--- config.mk ---
export PLATFORM = asap7
export DESIGN_NAME = fetch_sequencer
export DESIGN_NICKNAME = d
export VERILOG_FILES = /design/src/rtl/fetch_pkg.sv /design/src/rtl/ifid_reg.sv /design/src/rtl/fetch_sequencer.sv
export SDC_FILE = /design/constraint.sdc
export NUM_CORES = 1
export LEC_CHECK = 0
export BUFFER_PORTS_ARGS = -buffer_cell BUFx4_ASAP7_75t_R
export CAP_MARGIN = 30
export CORE_MARGIN = 1
export CORE_UTILIZATION = 40
export CORNER = WC
export CTS_BUF_LIST = BUFx4_ASAP7_75t_R BUFx8_ASAP7_75t_R
export DETAILED_ROUTE_END_ITERATION = 7
export PLACE_DENSITY_LB_ADDON = 0.15
export RECOVER_POWER = 100
export SLEW_MARGIN = 20
export SYNTH_ARGS = -nofsm -noshare
export SYNTH_HDL_FRONTEND = slang
export SYNTH_SLANG_ARGS = --single-unit
--- constraint.sdc ---
# times in ps, capacitances in fF
create_clock -name clk -period 2230 [get_ports clk]
set_clock_uncertainty 5 [all_clocks]
set_input_delay 223 -clock clk [delete_from_list [all_inputs] [get_ports clk]]
set_output_delay 223 -clock clk [all_outputs]
set_load 2 [all_outputs]
--- src/rtl/fetch_pkg.sv ---
// Shared fetch-stage definitions: sequencer states, instruction size and default reset PC.
package fetch_pkg;

  typedef enum logic [2:0] {
    IDLE,
    REQ,
    WAIT,
    KILL,
    HOLD
  } fetch_state_e;

  localparam int unsigned INSN_BYTES = 4;
  localparam logic [31:0] DEFAULT_RESET_PC = 32'h0000_0000;

endpackage

--- src/rtl/ifid_reg.sv ---
// Pipeline register with flush > hold > load priority; when none applies it inserts a bubble.
module ifid_reg #(
  parameter int unsigned ADDR_WIDTH = 32,
  parameter int unsigned DATA_WIDTH = 32
) (
  input  logic                  clk_i,
  input  logic                  rst_i,
  input  logic                  flush_i,
  input  logic                  hold_i,
  input  logic                  load_i,
  input  logic [DATA_WIDTH-1:0] ins_i,
  input  logic [ADDR_WIDTH-1:0] pc_i,
  input  logic [ADDR_WIDTH-1:0] pc4_i,
  output logic [DATA_WIDTH-1:0] ins_o,
  output logic [ADDR_WIDTH-1:0] pc_o,
  output logic [ADDR_WIDTH-1:0] pc4_o,
  output logic                  valid_o
);

  logic [DATA_WIDTH-1:0] ins_q;
  logic [ADDR_WIDTH-1:0] pc_q;
  logic [ADDR_WIDTH-1:0] pc4_q;
  logic                  valid_q;

  // A flush only kills the valid bit; the data fields keep their last contents.
  always_ff @(posedge clk_i or posedge rst_i) begin
    if (rst_i) begin
      ins_q   <= '0;
      pc_q    <= '0;
      pc4_q   <= '0;
      valid_q <= 1'b0;
    end else if (flush_i) begin
      valid_q <= 1'b0;
    end else if (!hold_i) begin
      if (load_i) begin
        ins_q   <= ins_i;
        pc_q    <= pc_i;
        pc4_q   <= pc4_i;
        valid_q <= 1'b1;
      end else begin
        valid_q <= 1'b0;
      end
    end
  end

  assign ins_o   = ins_q;
  assign pc_o    = pc_q;
  assign pc4_o   = pc4_q;
  assign valid_o = valid_q;

endmodule

--- src/rtl/fetch_sequencer.sv ---
// Fetch front end: owns the PC, runs a single-outstanding req/gnt/rvalid fetch and feeds IF/ID,
// dropping responses that a redirect has made stale and parking one response while Decode stalls.
module fetch_sequencer
  import fetch_pkg::*;
#(
  parameter int unsigned           ADDR_WIDTH = 32,
  parameter int unsigned           DATA_WIDTH = 32,
  parameter logic [ADDR_WIDTH-1:0] RESET_PC   = ADDR_WIDTH'(DEFAULT_RESET_PC)
) (
  input  logic                  clk,
  input  logic                  rst,
  input  logic                  PCSrc_E,
  input  logic [ADDR_WIDTH-1:0] PCTarget_E,
  input  logic                  Stall_D,
  output logic                  imem_req,
  output logic [ADDR_WIDTH-1:0] imem_addr,
  input  logic                  imem_gnt,
  input  logic                  imem_rvalid,
  input  logic [DATA_WIDTH-1:0] imem_rdata,
  output logic [DATA_WIDTH-1:0] Ins_D,
  output logic [ADDR_WIDTH-1:0] PC_D,
  output logic [ADDR_WIDTH-1:0] PC_4D,
  output logic                  Valid_D
);

  localparam logic [ADDR_WIDTH-1:0] STEP = ADDR_WIDTH'(INSN_BYTES);

  fetch_state_e          state_q;
  logic [ADDR_WIDTH-1:0] pc_q;
  logic [ADDR_WIDTH-1:0] skid_pc_q;
  logic [DATA_WIDTH-1:0] skid_ins_q;

  logic [ADDR_WIDTH-1:0] pc_plus4;
  logic [ADDR_WIDTH-1:0] target;
  logic                  ifid_load;
  logic [DATA_WIDTH-1:0] ifid_ins;
  logic [ADDR_WIDTH-1:0] ifid_pc;
  logic [ADDR_WIDTH-1:0] ifid_pc4;

  assign pc_plus4 = pc_q + STEP;
  assign target   = PCTarget_E & ~ADDR_WIDTH'(3);

  always_ff @(posedge clk or posedge rst) begin
    if (rst) begin
      state_q    <= IDLE;
      pc_q       <= RESET_PC;
      skid_pc_q  <= '0;
      skid_ins_q <= '0;
    end else begin
      case (state_q)
        IDLE: state_q <= REQ;
        REQ: begin
          if (PCSrc_E) begin
            pc_q <= target;
            if (imem_gnt) state_q <= KILL;
          end else if (imem_gnt) begin
            state_q <= WAIT;
          end
        end
        WAIT: begin
          if (imem_rvalid) begin
            if (PCSrc_E) begin
              pc_q    <= target;
              state_q <= REQ;
            end else begin
              pc_q    <= pc_plus4;
              state_q <= Stall_D ? HOLD : REQ;
              if (Stall_D) begin
                skid_ins_q <= imem_rdata;
                skid_pc_q  <= pc_q;
              end
            end
          end else if (PCSrc_E) begin
            pc_q    <= target;
            state_q <= KILL;
          end
        end
        // The granted response is stale; keep tracking redirects until it drains.
        KILL: begin
          if (PCSrc_E) pc_q <= target;
          if (imem_rvalid) state_q <= REQ;
        end
        HOLD: begin
          if (PCSrc_E) begin
            pc_q    <= target;
            state_q <= REQ;
          end else if (!Stall_D) begin
            state_q <= REQ;
          end
        end
        default: state_q <= IDLE;
      endcase
    end
  end

  always_comb begin
    ifid_load = 1'b0;
    ifid_ins  = imem_rdata;
    ifid_pc   = pc_q;
    ifid_pc4  = pc_plus4;
    if (state_q == WAIT && imem_rvalid) begin
      ifid_load = 1'b1;
    end else if (state_q == HOLD) begin
      ifid_load = 1'b1;
      ifid_ins  = skid_ins_q;
      ifid_pc   = skid_pc_q;
      ifid_pc4  = skid_pc_q + STEP;
    end
  end

  assign imem_req  = (state_q == REQ);
  assign imem_addr = imem_req ? pc_q : '0;

  ifid_reg #(
    .ADDR_WIDTH(ADDR_WIDTH),
    .DATA_WIDTH(DATA_WIDTH)
  ) u_ifid (
    .clk_i  (clk),
    .rst_i  (rst),
    .flush_i(PCSrc_E),
    .hold_i (Stall_D),
    .load_i (ifid_load),
    .ins_i  (ifid_ins),
    .pc_i   (ifid_pc),
    .pc4_i  (ifid_pc4),
    .ins_o  (Ins_D),
    .pc_o   (PC_D),
    .pc4_o  (PC_4D),
    .valid_o(Valid_D)
  );

  rvalid_in_window: assert property (@(posedge clk) disable iff (rst)
    imem_rvalid |-> (state_q == WAIT || state_q == KILL));

endmodule

--- asap7_excerpts/config.mk ---
# Some lines of asap7/config.mk
# The design's config.mk overrides what is set with ?=.
export DONT_USE_CELLS          = *x1p*_ASAP7* *xp*_ASAP7*
export DONT_USE_CELLS          += SDF* ICG*
export PLACE_DENSITY ?= 0.60
export MIN_ROUTING_LAYER       ?= M2
export MIN_CLK_ROUTING_LAYER   ?= M4
export MAX_ROUTING_LAYER       ?= M7
--- asap7_excerpts/tech.lef ---
# Some lines of asap7/lef/asap7_tech_1x_201209.lef
LAYER M1
  TYPE ROUTING ;
  DIRECTION VERTICAL ;
  PITCH 0.036 ;
  WIDTH 0.018 ;
END M1
LAYER M2
  TYPE ROUTING ;
  DIRECTION HORIZONTAL ;
  WIDTH 0.018 ;
  PITCH 0.045 0.036 ;
END M2
LAYER M3
  TYPE ROUTING ;
  DIRECTION VERTICAL ;
  PITCH 0.036 ;
  WIDTH 0.018 ;
END M3
LAYER M4
  TYPE ROUTING ;
  DIRECTION HORIZONTAL ;
  PITCH 0.048 ;
  WIDTH 0.024 ;
END M4
LAYER M5
  TYPE ROUTING ;
  DIRECTION VERTICAL ;
  PITCH 0.048 ;
  WIDTH 0.024 ;
END M5
LAYER M6
  TYPE ROUTING ;
  DIRECTION HORIZONTAL ;
  PITCH 0.064 ;
  WIDTH 0.032 ;
END M6
LAYER M7
  TYPE ROUTING ;
  DIRECTION VERTICAL ;
  PITCH 0.064 ;
  WIDTH 0.032 ;
  TYPE ROUTING ;
  DIRECTION VERTICAL ;
END M7
# Some lines of asap7/lef/asap7sc7p5t_28_R_1x_220121a.lef
SITE asap7sc7p5t
  CLASS CORE ;
  SIZE 0.054 BY 0.270 ;
END asap7sc7p5t
--- asap7_excerpts/setRC.tcl ---
# Some lines of asap7/setRC.tcl
# Resistance in kohm and capacitance in fF, per um of wire. Final timing uses extracted values instead.
set_layer_rc -layer M2 -resistance 4.62311E-02 -capacitance 1.84542E-01
set_layer_rc -layer M3 -resistance 3.63251E-02 -capacitance 1.53955E-01
set_layer_rc -layer M4 -resistance 2.03083E-02 -capacitance 1.89434E-01
set_layer_rc -layer M5 -resistance 1.93005E-02 -capacitance 1.71593E-01
set_layer_rc -layer M6 -resistance 1.18619E-02 -capacitance 1.76146E-01
set_layer_rc -layer M7 -resistance 1.25311E-02 -capacitance 1.47030E-01
set_wire_rc -signal -resistance 3.23151E-02 -capacitance 1.73323E-01
set_wire_rc -clock -resistance 5.13971E-02 -capacitance 1.44549E-01
--- asap7_excerpts/cells.lib ---
/* Excerpt of the cell library that the flow read, with its values unchanged. Cells: for some kinds
   of gate, the type with the most total area after synthesis of the first run. It also covers part
   of the worst setup path after synthesis of the first run. Some of that path's arcs have their
   delay table, in full. Of an arc's conditions, only those that set its delay on the path are kept.
   All files have the units and conditions of the first. Everything else is left out. */
/* asap7/lib/NLDM/asap7sc7p5t_AO_RVT_SS_nldm_211120.lib.gz */
library (asap7sc7p5t_AO_RVT_SS_nldm_211120) {
  delay_model : table_lookup;
  capacitive_load_unit (1,ff);
  leakage_power_unit : "1pW";
  time_unit : "1ps";
  voltage_unit : "1V";
  nom_temperature : 100;
  nom_voltage : 0.63;
  operating_conditions (PVT_0P63V_100C) {
    process : 1;
    temperature : 100;
    voltage : 0.63;
  }
  cell (AO21x1_ASAP7_75t_R) {
    area : 0.08748;
    leakage_power () {
      value : 1595.57;
    }
    pin (Y) {
      direction : output;
      function : "(A1 * A2) + (B)";
      max_capacitance : 46.08;
    }
    pin (A1) {
      direction : input;
      capacitance : 0.514506;
      rise_capacitance : 0.514506;
      fall_capacitance : 0.50706;
    }
    pin (A2) {
      direction : input;
      capacitance : 0.528252;
      rise_capacitance : 0.528014;
      fall_capacitance : 0.528252;
    }
    pin (B) {
      direction : input;
      capacitance : 0.529141;
      rise_capacitance : 0.525341;
      fall_capacitance : 0.529141;
    }
  }
}
/* asap7/lib/NLDM/asap7sc7p5t_SEQ_RVT_SS_nldm_220123.lib */
library (asap7sc7p5t_SEQ_RVT_SS_nldm_220123) {
  cell (DFFASRHQNx1_ASAP7_75t_R) {
    area : 0.37908;
    leakage_power () {
      value : 4004.39;
    }
    pin (QN) {
      direction : output;
      function : "IQN";
      max_capacitance : 46.08;
    }
    pin (CLK) {
      direction : input;
      capacitance : 0.433982;
      rise_capacitance : 0.433982;
      fall_capacitance : 0.433396;
    }
    pin (D) {
      direction : input;
      capacitance : 0.527811;
      rise_capacitance : 0.527811;
      fall_capacitance : 0.521693;
    }
    pin (RESETN) {
      direction : input;
      capacitance : 0.704025;
      rise_capacitance : 0.704025;
      fall_capacitance : 0.701066;
    }
    pin (SETN) {
      direction : input;
      capacitance : 1.02641;
      rise_capacitance : 1.02641;
      fall_capacitance : 1.0259;
    }
    ff (IQN,IQNN) {
      clear : "!SETN";
      clocked_on : "CLK";
      next_state : "!D";
      preset : "!RESETN";
    }
  }
}
/* asap7/lib/NLDM/asap7sc7p5t_SIMPLE_RVT_SS_nldm_211120.lib.gz */
library (asap7sc7p5t_SIMPLE_RVT_SS_nldm_211120) {
  lu_table_template (delay_template_7x7_x1) {
    variable_1 : input_net_transition;
    variable_2 : total_output_net_capacitance;
  }
  cell (NAND2x1_ASAP7_75t_R) {
    area : 0.08748;
    leakage_power () {
      value : 1019.9;
    }
    pin (Y) {
      direction : output;
      function : "(!A) + (!B)";
      max_capacitance : 46.08;
    }
    pin (A) {
      direction : input;
      capacitance : 0.924899;
      rise_capacitance : 0.924899;
      fall_capacitance : 0.89242;
    }
    pin (B) {
      direction : input;
      capacitance : 0.924444;
      rise_capacitance : 0.924352;
      fall_capacitance : 0.924444;
    }
  }
  cell (OR4x2_ASAP7_75t_R) {
    area : 0.11664;
    pin (Y) {
      direction : output;
      function : "(A) + (B) + (C) + (D)";
      max_capacitance : 92.16;
      timing () {
        related_pin : "B";
        timing_sense : positive_unate;
        timing_type : combinational;
        cell_fall (delay_template_7x7_x1) {
          index_1 ("5, 10, 20, 40, 80, 160, 320");
          index_2 ("1.44, 2.88, 5.76, 11.52, 23.04, 46.08, 92.16");
          values ( \
            "67.2584, 74.5962, 85.9827, 104.242, 135.424, 192.755, 304.814", \
            "68.2068, 75.5472, 86.959, 105.274, 136.383, 193.705, 305.802", \
            "70.0432, 77.3564, 88.7897, 107.104, 138.215, 195.582, 307.634", \
            "73.9516, 81.2867, 92.6951, 111, 142.176, 199.516, 311.579", \
            "82.4873, 89.7915, 101.132, 119.363, 150.517, 207.85, 319.914", \
            "96.2331, 103.833, 115.75, 134.388, 165.949, 223.393, 335.479", \
            "118.557, 126.657, 138.937, 158.308, 190.263, 248.538, 360.946" \
          );
        }
      }
    }
    pin (A) {
      direction : input;
      capacitance : 0.552405;
      rise_capacitance : 0.552405;
      fall_capacitance : 0.549539;
    }
    pin (B) {
      direction : input;
      capacitance : 0.507768;
      rise_capacitance : 0.502004;
      fall_capacitance : 0.507768;
    }
    pin (C) {
      direction : input;
      capacitance : 0.505396;
      rise_capacitance : 0.498599;
      fall_capacitance : 0.505396;
    }
    pin (D) {
      direction : input;
      capacitance : 0.523285;
      rise_capacitance : 0.51394;
      fall_capacitance : 0.523285;
    }
  }
  cell (XNOR2x1_ASAP7_75t_R) {
    area : 0.17496;
    pin (Y) {
      direction : output;
      function : "(A * B) + (!A * !B)";
      max_capacitance : 46.08;
      timing () {
        related_pin : "B";
        timing_sense : positive_unate;
        timing_type : combinational;
        when : "A";
        cell_fall (delay_template_7x7_x1) {
          index_1 ("5, 10, 20, 40, 80, 160, 320");
          index_2 ("0.72, 1.44, 2.88, 5.76, 11.52, 23.04, 46.08");
          values ( \
            "25.6039, 29.362, 36.19, 49.0991, 74.3817, 124.665, 224.967", \
            "27.3878, 31.1442, 37.9753, 50.8912, 76.1855, 126.468, 226.774", \
            "31.0089, 34.7693, 41.5887, 54.5123, 79.8157, 130.099, 230.442", \
            "37.6758, 41.4012, 48.2223, 61.1759, 86.5101, 136.838, 237.168", \
            "47.159, 50.9787, 57.9874, 70.9443, 96.3094, 146.604, 246.973", \
            "59.9418, 64.0794, 71.2267, 84.2843, 109.679, 159.972, 260.304", \
            "75.9462, 80.4552, 88.0452, 101.299, 126.526, 176.738, 277.185" \
          );
        }
      }
    }
    pin (A) {
      direction : input;
      capacitance : 1.3931;
      rise_capacitance : 1.38115;
      fall_capacitance : 1.3931;
    }
    pin (B) {
      direction : input;
      capacitance : 1.40192;
      rise_capacitance : 1.39616;
      fall_capacitance : 1.40192;
    }
  }
}
Word level (Yosys, flattened, before mapping)
Index checks and enable logic that the tools add are counted.
Widths: inputs -> output; s select.
Storage, ports and cells
  register bits after elaboration: 196
  input port bits: 70
  output and inout port bits: 130
  word-level logic and storage cells: 55
Operators by class
  add/sub/neg operators: 2
  equality and inequality tests: 9
  muxes and demuxes: 27
  bitwise logic cells: 2
  reduce and logical (&&, ||, !) cells: 7
Operator list (count)
  $mux 32: 10
  $add 32x3->32 const B: 2
  $pmux 32 s2: 1
  $mux 3: 10
  $pmux 3 s5: 1
  $reduce_and 4->1: 2
  $eq 3x2->1 const B: 2
  $ne 3x3->1 const B: 2
  $mux 1: 5
  $ne 2x2->1 const B: 2
  $eq 3x1->1 const B: 1
  $eq 3x3->1 const B: 1
  $logic_not 3->1: 1
  $reduce_and 3->1: 1
  $reduce_or 3->1: 1
  $ne 2x1->1 const B: 1
  $not 1->1: 2
  $reduce_bool 2->1: 1
  $logic_and 1x1->1: 1

Depth between registers and ports, before layout
Gate-level depths: netlist of the first run.
  depth after elaboration: 6
  gate-level depth with buffers: 9
  gate-level depth less buffers: 6

Cells and area by module
From an unflattened synthesis of the first run, not the netlist that was laid out.
Unflattened totals
  cell total of the unflattened synthesis: 1239
  area total of the unflattened synthesis: 168.224 um^2
By module, submodules not included
  fetch_sequencer: times used 1, cells each 802, area an instance 102.745 um^2, sequential area each 37.529 um^2
  ifid_reg: times used 1, cells each 437, area an instance 65.479 um^2, sequential area each 36.771 um^2

Least setup slack after synthesis of the first run
No wires, ideal clock.
  path type: register to register
  start: register pc_q[6]
  end: register pc_q[22]
  arrival time: 601.8 ps
  data required time: 2211.2 ps
  slack: 1609.5 ps
  cell stages (with the launch flop): 9
  buffers on the path: 2
  clock period less this slack: 620.5 ps
  cell sequence: DFFASRHQNx1 > OR5x1 > BUFx6f > OR4x2 > OR5x1 > BUFx6f > OR4x1 > XNOR2x1 > AO222x2
Between the ends
  cells in the longest elaborated chain, start to end: 4
RTL lines
  from (decl): RTL line fetch_sequencer.sv:29  | logic [ADDR_WIDTH-1:0] pc_q;
  from (signal assigned): RTL line fetch_sequencer.sv:54  | pc_q <= target;
  from (signal assigned): RTL line fetch_sequencer.sv:63  | pc_q <= target;
  from (signal assigned): RTL line fetch_sequencer.sv:66  | pc_q <= pc_plus4;
  $add 32x3->32: RTL line fetch_sequencer.sv:40  | assign pc_plus4 = pc_q + STEP;
  $mux 32: RTL line fetch_sequencer.sv:62  | if (PCSrc_E) begin
  $mux 32: RTL line fetch_sequencer.sv:61  | if (imem_rvalid) begin
  $pmux 32 s2: RTL line fetch_sequencer.sv:50  | case (state_q)
No other way between the ends.
A chain may end at the register's enable or synchronous reset.

Worst setup path in the final report of the first run
  start: register state_q[1]
  end: output port imem_addr[8]
Between the ends
  cells in the longest elaborated chain, start to end: 2
RTL lines
  from (decl): RTL line fetch_sequencer.sv:28  | fetch_state_e state_q;
  from (signal assigned): RTL line fetch_sequencer.sv:67  | state_q <= Stall_D ? HOLD : REQ;
  $eq 3x1->1: RTL line fetch_sequencer.sv:111  | assign imem_req = (state_q == REQ);
  $mux 32: RTL line fetch_sequencer.sv:112  | assign imem_addr = imem_req ? pc_q : '0;
  to (decl): RTL line fetch_sequencer.sv:16  | output logic [ADDR_WIDTH-1:0] imem_addr,
No other way between the ends.

The excerpt's cells in the synthesized netlist of the first run
Cells by type
  DFFASRHQNx1: count 194, total area 73.542 um^2
  NAND2x1: count 143, total area 12.510 um^2
  AO21x1: count 107, total area 9.360 um^2
  XNOR2x1: count 1, total area 0.175 um^2
  OR4x2: count 1, total area 0.117 um^2
  types not in the excerpt (28): count 675, total area 60.682 um^2
  all cells: count 1121, total area 156.385 um^2

Worst setup path after synthesis of the first run, arc by arc
No wires, ideal clock.
Start of the path
  path type: register to register
  launch clock arrival: 0.0 ps
Arc by arc
  DFFASRHQNx1: arc CLK->QN, edges rise->fall, input slew 0.0 ps, fanout 6, output load 4.29 fF, arc delay 112.1 ps
  OR5x1: arc E->Y, edges fall->fall, input slew 73.3 ps, fanout 1, output load 1.12 fF, arc delay 85.0 ps
  BUFx6f: arc A->Y, edges fall->fall, input slew 31.0 ps, fanout 7, output load 4.92 fF, arc delay 35.0 ps
  OR4x2: arc B->Y, edges fall->fall, input slew 16.0 ps, fanout 6, output load 4.56 fF, arc delay 83.3 ps
  OR5x1: arc E->Y, edges fall->fall, input slew 44.7 ps, fanout 1, output load 1.12 fF, arc delay 81.3 ps
  BUFx6f: arc A->Y, edges fall->fall, input slew 30.8 ps, fanout 10, output load 6.21 fF, arc delay 36.4 ps
  OR4x1: arc D->Y, edges fall->fall, input slew 18.1 ps, fanout 2, output load 1.89 fF, arc delay 68.8 ps
  XNOR2x1: arc B->Y, edges fall->fall, input slew 35.1 ps, fanout 2, output load 0.96 fF, arc delay 37.3 ps
  AO222x2: arc B1->Y, edges fall->fall, input slew 21.9 ps, fanout 1, output load 0.52 fF, arc delay 62.5 ps
At the end point
  arrival time: 601.8 ps
  data required time: 2211.2 ps
  slack: 1609.5 ps

==> results of run 1 <==
==> cells in the mapped netlist (8+ instances only) <==
library cell	number	area, µm²
AND2x2	17	1.49
AND3x1	21	1.84
AO21x1	107	9.36
AO221x1	11	1.60
AO22x1	8	1.05
AO32x1	21	2.45
AOI21x1	16	1.87
BUFx2	90	6.56
DFFASRHQNx1	194	73.5
INVx1	155	6.78
NAND2x1	143	12.5
NOR2x1	45	3.94
OA211x2	68	7.93
OA21x2	76	7.76
OAI21x1	19	2.22
OR2x2	13	1.14
OR3x1	42	3.67
OR4x1	10	1.02
XNOR2x2	26	4.17
==> registers in the layout, summed over array words and instances (netlist names) <==
signal and cells:
u_ifid.pc4_o 32, u_ifid.ins_o 32, u_ifid.pc_o 30, skid_pc_q 32, pc_q 32, state_q 3
u_ifid.valid_o 1, skid_ins_q 32
==> layer usage <==
layer,up-vias,track usage [%]
M7,-,0
M6,0,0
M5,0,2.47
M4,121,3.00
M3,752,18.9
M2,6693,24.5
M1,4242,-
==> stage by stage <==
stage	instance area (µm²)	total power [mW]
floorplan	165	0.304
global placement	183	0.362
detailed placement	183	0.364
CTS	188	0.417
global route	188	0.431
finish	188	0.415
==> cell type report <==
type,count,area [µm²]
Fill cell,2106,195
Clock buffer,17,2.90
Timing Repair Buffer,218,21.9
Multi-Input combinational cell,677,68.9
Sequential cell,194,73.5
Inverter,155,6.78
Tap cell,144,4.20
Clock inverter,15,1.36
Tie cell,194,8.49
==> where the power goes <==
group / switching (mW) / leakage (nW) / internal [mW] / total, mW
Clock: 0.0308 / 76.7 / 0.0225 / 0.0534
Sequential: 0.0351 / 470 / 0.136 / 0.172
Combinational: 0.0853 / 1360 / 0.104 / 0.190
==> kinds of logic after synthesis <==
family,Yosys count
buffers and inverters,249
AOI/OAI and AO/OA,341
and+or+nand+nor,308
other,1
xor gates and xnor gates,28
DFF,194
==> how the worst min path moves through the flow <==
stage | startpoint | to | depth (start not counted)
finish | u_ifid.pc4_o[9] | u_ifid.pc4_o[9] | 1
global route | u_ifid.pc_o[2] | u_ifid.pc_o[2] | 1
CTS | u_ifid.pc_o[2] | u_ifid.pc_o[2] | 1
detailed placement | u_ifid.pc_o[2] | u_ifid.pc_o[2] | 1
global placement | u_ifid.pc4_o[11] | u_ifid.pc4_o[11] | 1
floorplan | u_ifid.pc4_o[11] | u_ifid.pc4_o[11] | 1
==> impl_metrics.json, run 1 <==
{
  "yosys_register_bits": 194,
  "maxCapViolCount": 1,
  "cp.arrival_ps": 596,
  "core_area_um2": 383,
  "violations": "max-capacitance violations, max-slew violations",
  "power.leakage_nw": 1910,
  "drt-m2-wl_um": 1570,
  "layout.cells.non_filler": 1614,
  "startpoint": "state_q[1]",
  "r2r-start": "state_q[1]",
  "synth_area_um2": 156,
  "final_max_slew_viol_count": 328,
  "synthXorXnorAreaFrac_pct": 2.88,
  "critPathTopFamily": "buffers and inverters",
  "cts_buffers": 17,
  "grt.total_usage_pct": 9.92,
  "clock_latency_ps": 123,
  "fin_ws_ps": 1406,
  "cts_tree": "done",
  "ys_async_sr_fraction_pct": 100,
  "crit_chain": "INVx1 > OR3x1 > BUFx2 > NOR2x1 > BUFx4",
  "hold_class": "reg -> reg",
  "status": "complete, but fails checks",
  "dp.cells": 1576,
  "ys_seq_area_share_pct": 47.0,
  "fmax_mhz": 1210,
  "final_util_pct": 49.1,
  "ff2ff_path_depth": 6,
  "syn_area_per_cell_um2": 0.140,
  "top_layer_used": "M5",
  "wirelength_um": 3930,
  "endpoint_kind": "output port",
  "layout_commonest_cell": "BUFx4",
  "setup_viol": 0,
  "route.detailed.drc": 0,
  "worstMarginPinSlew_ps": 768,
  "cts_resized": 0,
  "gp_congestion": 0.558,
  "cts.clk_slew.worst_paths_ps": 31,
  "worstPathRequired_ps": 2002,
  "cts_root_buf": "BUFx4",
  "m4RoutedLength_um": 412,
  "postCtsHoldBufs": 0,
  "avgRoutedWirePerCell_um": 2.43,
  "drt-pass1-iter-count": 4,
  "ys_types": 33,
  "cpPeakStageDelay_ps": 131,
  "dp_hpwl_um": 2690,
  "via_per_inst": 7.32,
  "ctsHtreeMaxLevel": 4,
  "grt-ovfl-total": 0,
  "critPathLaunchType": "flip-flop",
  "portBuffers": 197,
  "diodes": 0,
  "io_pins": 200,
  "post-cts-setup-buffers": 0,
  "fp.dieW_um": 21.8,
  "fin_nets": 1527,
  "drive_above_1_share_pct": 31.6,
  "synthFlopType": "DFFASRHQNx1",
  "reg2reg_to": "u_ifid.pc4_o[24]",
  "period_share_pct": 36.9,
  "synth_compound_area_share_pct": 23.6,
  "dp_slack_ps": 1425,
  "syn-instance-count": 1121,
  "slowest_stage": "DFFASRHQNx1",
  "cp.depth": 5,
  "setup_tns_ps": 0,
  "grt_pass1_vias": 10400,
  "initial_core_util_pct": 40.8,
  "endpoint": "imem_addr[8]",
  "grt_pass1_wl_um": 5940,
  "routed-wl-m3_um": 1840,
  "clockBufferDepth": 2,
  "regToRegSetupSlack_ps": 1425,
  "synthSimpleGateAreaFrac_pct": 17.6,
  "drt_iter0_drc": 325,
  "yosys_warnings": 1,
  "p_per_area_mw_per_mm2": 2210,
  "synth_comb_area_leader": "compound AO/OA/AOI/OAI gates",
  "grt_setup_unrepaired": "false",
  "layout_common_cells": "198 x BUFx4, 194 x DFFASRHQNx1, 194 x TIEHIx1, 155 x INVx1, 143 x NAND2x1",
  "cts_sinks": 194,
  "die_h_um": 21.8,
  "hold_violations": 0,
  "vias": 11800,
  "crit_buf_inv": 3,
  "critPathMaxFanout": 20,
  "hold_slack_ps": 79.5,
  "num_rows": 72,
  "grt_max_degree": 74,
  "die_area_um2": 474,
  "slew_headroom_pct": -140,
  "areaGrowthSynthToFinish_pct": 20.2,
  "synthAdderAreaFrac_pct": 0,
  "period_needed_ps": 824,
  "critical_path_class": "reg -> out",
  "peakVddDrop_mv": 0.612,
  "final_antenna_net_count": 0
}
Note: power is estimated with default switching activity, not from simulation.
==> run 2, diff against run 1 <==
--- a/config.mk
+++ b/config.mk
@@ -5,6 +5,7 @@
 export SDC_FILE = /design/constraint.sdc
 export NUM_CORES = 1
 export LEC_CHECK = 0
+export ABC_AREA = 1
 export BUFFER_PORTS_ARGS = -buffer_cell BUFx4_ASAP7_75t_R
 export CAP_MARGIN = 30
 export CORE_MARGIN = 1
==> constraint.sdc (replaced) <==
# times in ps, capacitances in fF
create_clock -name clk -period 729 [get_ports clk]
set_clock_uncertainty 5 [all_clocks]
set_input_delay 72.9 -clock clk [delete_from_list [all_inputs] [get_ports clk]]
set_output_delay 72.9 -clock clk [all_outputs]
set_load 2 [all_outputs]
==> run 2 against run 1 <==
Against the previous run: the flow finishes with violations (max-slew violations); largest cell class is now multi-input combinational cells; clock-buffer cell count grew 2; largest power group unchanged; global-route usage increased by 0.27 points; highest routed layer unchanged; critical path depth grew 3; wire length rose by 13%.
==> impl_metrics.json, run 2 <==
{
  "status": "complete, but fails checks",
  "violations": "max-slew violations",
  "hold_violations": 0,
  "cts_sinks": 194,
  "hold_class": "in -> async",
  "cts_tree": "done",
  "ys_async_sr_fraction_pct": 100,
  "worstPathRequired_ps": 810,
  "syn_area_per_cell_um2": 0.128,
  "period_needed_ps": 661,
  "critical_path_class": "reg -> reg",
  "final_antenna_net_count": 0,
  "final_max_slew_viol_count": 125,
  "setup_tns_ps": 0,
  "drt-pass1-iter-count": 4,
  "drive_above_1_share_pct": 28.8,
  "num_rows": 77,
  "fp.dieW_um": 22.9,
  "synthFlopType": "DFFASRHQNx1",
  "p_per_area_mw_per_mm2": 6380,
  "clockBufferDepth": 2,
  "ctsHtreeMaxLevel": 4,
  "synth_top_area_cell": "DFFASRHQNx1",
  "critPathMaxFanout": 57,
  "vias": 13100,
  "dpl_cell_area_um2": 205,
  "ys_seq_area_share_pct": 42.0,
  "cpPeakStageDelay_ps": 126,
  "via_per_inst": 6.69,
  "p_total_mw": 1.36,
  "route.detailed.drc": 0,
  "peakVddDrop_mv": 2.41,
  "maxCapViolCount": 0,
  "gp_congestion": 0.594,
  "cts.clk_slew.worst_paths_ps": 33,
  "period_share_pct": 90.7,
  "cp.arrival_ps": 741,
  "initial_core_util_pct": 40.3,
  "synth_area_leaders": "DFFASRHQNx1 42%, AO21x1 11%, NOR2x1 11%",
  "grt.total_usage_pct": 10.2,
  "critPathLaunchType": "flip-flop",
  "fmax_mhz": 1510,
  "synth_top_area_share_pct": 42.0,
  "crit_chain": "INVx2 > AND3x1 > NAND2x1 > NAND2x2 > NAND3x1 > BUFx3 > NOR2x1 > AOI21x1",
  "layout_common_cells": "222 x NOR2x1, 222 x AO21x1, 198 x BUFx4, 194 x DFFASRHQNx1, 194 x TIEHIx1",
  "synth_common_cells": "222 x AO21x1, 222 x NOR2x1, 194 x DFFASRHQNx1, 189 x INVx1, 145 x AND2x2",
  "r2r-start": "state_q[1]",
  "diodes": 0,
  "ff2ff_path_depth": 8,
  "die_area_um2": 526,
  "reg2reg_to": "u_ifid.pc_o[2]",
  "ys_types": 34,
  "final_cell_area_um2": 214,
  "endpoint_kind": "flip-flop",
  "dp_hpwl_um": 3370,
  "yosys_register_bits": 194,
  "slowest_stage": "BUFx3",
  "die_h_um": 22.9,
  "slew_headroom_pct": -56.3,
  "grt_pass1_wl_um": 6690,
  "cts_buffers": 17,
  "grt_pass1_vias": 11600,
  "io_pins": 200,
  "areaGrowthSynthToFinish_pct": 22.0,
  "fin_nets": 1859,
  "wirelength_um": 4430,
  "grt_setup_unrepaired": "false",
  "regToRegSetupSlack_ps": 68,
  "portBuffers": 197,
  "core_area_um2": 434,
  "avgRoutedWirePerCell_um": 2.27,
  "fillers": 2399,
  "clock_latency_ps": 126,
  "cts_root_buf": "BUFx4",
  "setup_viol": 0,
  "worstMarginPinSlew_ps": 500,
  "synth_area_um2": 175,
  "drt_iter0_drc": 293,
  "grt-ovfl-total": 0,
  "power.leakage_nw": 2260,
  "syn-instance-count": 1370,
  "grt_max_degree": 74,
  "yosys_warnings": 1
}
[run 2: where the power goes]
group | internal, mW | switching, mW
Combinational | 0.353 | 0.331
Clock | 0.0755 | 0.0941
Sequential | 0.405 | 0.103
Total | 0.833 | 0.528
[run 2: area by class of cell]
cell class	instances	area (µm²)	area share, %
inverters	194	8.70	4.07
tie cells	194	8.49	3.97
multi-input cells	905	87.0	40.7
clock inverters	13	1.87	0.872
well taps	154	4.49	2.10
flip-flops and latches	194	73.5	34.4
repair buffers	283	26.6	12.4
clock buffers	19	3.25	1.52
[run 2: how the worst max path moves through the flow]
stage	startpoint	end	slack, ps
2_1_floorplan	rst	pc_q[0]	197
3_3_place_gp	state_q[1]	u_ifid.pc_o[2]	122
3_5_place_dp	state_q[1]	u_ifid.pc_o[2]	114
4_1_cts	state_q[1]	u_ifid.pc_o[2]	108
5_1_grt	state_q[1]	u_ifid.pc_o[2]	40
6_report	state_q[1]	u_ifid.pc_o[2]	68
[run 2: logic make-up (layout without fill, tap and decap cells)]
| kind of cell | Yosys count | in the layout | share of synthesized area, % |
|---|---|---|---|
| other | 1 | 194 | 0.0250 |
| and+or+nand+nor | 520 | 520 | 26.7 |
| buffers and inverters | 270 | 509 | 8.25 |
| DFF | 194 | 194 | 42.0 |
| xor gates and xnor gates | 23 | 23 | 2.10 |
| AOI/OAI and AO/OA | 362 | 362 | 20.9 |
[run 2: what timing repair did]
item,in CTS,in global routing
resized for setup,0,0
setup buffers,0,0
hold endpoints to repair,93,13
hold buffers,48,13
[run 2: per-layer routing]
layer	share of wire (%)	track usage (%)	vias to the layer above	wire length, µm
M7	0	0	-	0
M6	0	0	0	0
M5	2.4	2.32	0	107
M4	7.6	2.23	131	337
M3	46	19.0	659	2030
M2	44	26.6	7340	1960
M1	-	-	4947	-
[run 2: per-stage QoR]
step,setup WS [ps],util [%],cells,hold WS [ps]
after global placement,122,47.2,1863,77.8
after global routing,39.9,49.2,1956,0.0886
final,68.1,49.2,1956,1.53
after detailed placement,114,47.2,1863,78.2
after floorplan,197,-,1563,74.0
after CTS,108,49.2,1943,0.791
[run 2: worst max-delay path: cells and delay by family, from the launching register on]
| kind | cells | cell delay [ps] |
|---|---|---|
| compound gates | 1 | 28 |
| buf+inv | 2 | 157 |
| flops | 1 | 114 |
| simple gates | 5 | 292 |
==> run 3, diff against run 2 <==
--- a/config.mk
+++ b/config.mk
@@ -5,7 +5,6 @@
 export SDC_FILE = /design/constraint.sdc
 export NUM_CORES = 1
 export LEC_CHECK = 0
-export ABC_AREA = 1
 export BUFFER_PORTS_ARGS = -buffer_cell BUFx4_ASAP7_75t_R
 export CAP_MARGIN = 30
 export CORE_MARGIN = 1
==> run 3 against run 2 <==
Against the previous run: the flow finishes with violations (max-capacitance violations, max-slew violations); clock power shrank 2%; worst setup slack lost 17 ps; global-route usage shrank 0.088 points; cell count shrank 14%; clock-buffer cell count grew 1; non-clock buffer count is the same; via count shrank 7.0%; sequential cell count is the same; utilization grew 1.1 points; total power shrank 6.4%; register-to-register slack gained 9.8 ps; critical endpoint is now imem_addr[10]; largest cell class is now registers; largest power group unchanged.
==> impl_metrics.json, run 3 (synthesis gave the netlist of run 1 again) <==
{
  "fin_ws_ps": 50.7,
  "setup_viol": 0,
  "drt-m2-wl_um": 1570,
  "status": "complete, but fails checks",
  "m4RoutedLength_um": 368,
  "crit_buf_inv": 3,
  "via_per_inst": 7.24,
  "slowest_stage": "DFFASRHQNx1",
  "p_per_area_mw_per_mm2": 6620,
  "critPathLaunchType": "flip-flop",
  "layout_common_cells": "199 x BUFx4, 194 x DFFASRHQNx1, 194 x TIEHIx1, 155 x INVx1, 143 x NAND2x1",
  "post-cts-setup-buffers": 0,
  "postCtsHoldBufs": 42,
  "dpl_cell_area_um2": 185,
  "cpPeakStageDelay_ps": 133,
  "grt-ovfl-total": 0,
  "worstPathRequired_ps": 651,
  "avgRoutedWirePerCell_um": 2.37,
  "period_share_pct": 93.0,
  "io_pins": 200,
  "critPathMaxFanout": 13,
  "final_util_pct": 50.4,
  "final_cell_area_um2": 193,
  "period_needed_ps": 678,
  "cts.clk_slew.worst_paths_ps": 32,
  "maxCapViolCount": 1,
  "grt_pass1_wl_um": 6080,
  "fillers": 2077,
  "violations": "max-capacitance violations, max-slew violations",
  "setup_tns_ps": 0,
  "endpoint_kind": "output port",
  "route.detailed.drc": 0,
  "final_antenna_net_count": 0,
  "die_area_um2": 474,
  "slew_headroom_pct": -164,
  "critPathTopFamily": "buffers and inverters",
  "crit_chain": "INVx1 > OR3x1 > BUFx3 > NOR2x1 > BUFx4",
  "clockBufferDepth": 2,
  "cts_buffers": 17,
  "num_rows": 72,
  "drt_iter0_drc": 266,
  "areaGrowthSynthToFinish_pct": 23.4,
  "cts_sinks": 194,
  "hold_violations": 0,
  "clock_latency_ps": 125,
  "fp.dieW_um": 21.8,
  "die_h_um": 21.8,
  "fmax_mhz": 1470,
  "initial_core_util_pct": 40.8,
  "critical_path_class": "reg -> out",
  "wirelength_um": 3980,
  "vias": 12200,
  "grt_pass1_vias": 10800,
  "routed-wl-m3_um": 1940,
  "diodes": 0,
  "dp_hpwl_um": 2720,
  "ctsHtreeMaxLevel": 4,
  "layout_commonest_cell": "BUFx4",
  "grt_max_degree": 65,
  "grt.total_usage_pct": 10.1,
  "core_area_um2": 383,
  "grt_setup_unrepaired": "false",
  "drt-pass1-iter-count": 4,
  "dp_slack_ps": 92.5,
  "power.leakage_nw": 1980,
  "cts_resized": 0,
  "drive_above_1_share_pct": 34.5,
  "worstMarginPinSlew_ps": 843,
  "peakVddDrop_mv": 1.69,
  "cp.arrival_ps": 600,
  "hold_class": "in -> reg",
  "cts_root_buf": "BUFx4",
  "final_max_slew_viol_count": 129,
  "fin_nets": 1592,
  "gp_congestion": 0.570,
  "portBuffers": 197,
  "cts_tree": "done"
}
run 3: changes by cell type in the layout (fill, tap and decap cells not counted), moves of 38 or more:
| cell | change |
|---|---|
| AND2x2 | -128 |
| OA211x2 | +68 |
| NAND2x1 | +38 |
| AO21x1 | -115 |
| OA21x2 | +59 |
| NOR2x1 | -177 |
run 3: power by group:
group	leakage [nW]	internal (mW)	switching [mW]
registers	470	0.416	0.101
clock network	78.6	0.0755	0.0908
logic	1430	0.323	0.268
total	1980	0.815	0.460
run 3: path summary, 6_finish.rpt:
path	start	endpoint	slack [ps]	cells past startpoint
setup / recovery	state_q[1]	imem_addr[10]	51	5
hold / removal	PCTarget_E[5]	pc_q[5]	14	3
setup reg to reg	state_q[1]	u_ifid.pc4_o[2]	78	6
hold reg to reg	u_ifid.pc4_o[7]	u_ifid.pc4_o[7]	79	1
max in group asynchronous	rst	skid_pc_q[24]	68	5
min in group asynchronous	rst	u_ifid.pc_o[23]	237	4
run 3: cell type report:
class	count	area, µm²	share of cell area [%]
sequential	194	73.5	38.1
multi-input combinational	677	68.9	35.7
inverter	155	6.78	3.51
clock buffer	20	3.35	1.74
clock inverter	12	1.01	0.521
tap	144	4.20	2.18
tie	194	8.49	4.40
timing repair buffer	283	26.7	13.8
run 3: layer usage:
metal  vias up  GRT usage (%)  share of wire [%]
M2        6922           23.9                 39
M4         135           2.96                9.2
M7           -              0                  0
M3         727           20.1                 49
M6           0              0                  0
M1        4372              -                  -
M5           0           2.56                2.7
run 3: worst min-delay path: stages:
cell and delay, ps:
BUFx4 35, AO32x1 29, AO22x1 30
run 3: per-stage QoR:
step,power (mW),hold slack (ps),instances
after floorplan,0.925,74.0,1314
after global placement,1.11,78.1,1594
after detailed placement,1.11,79.8,1594
after CTS,1.28,0.384,1668
after global routing,1.33,1.65,1679
final,1.28,14.5,1679
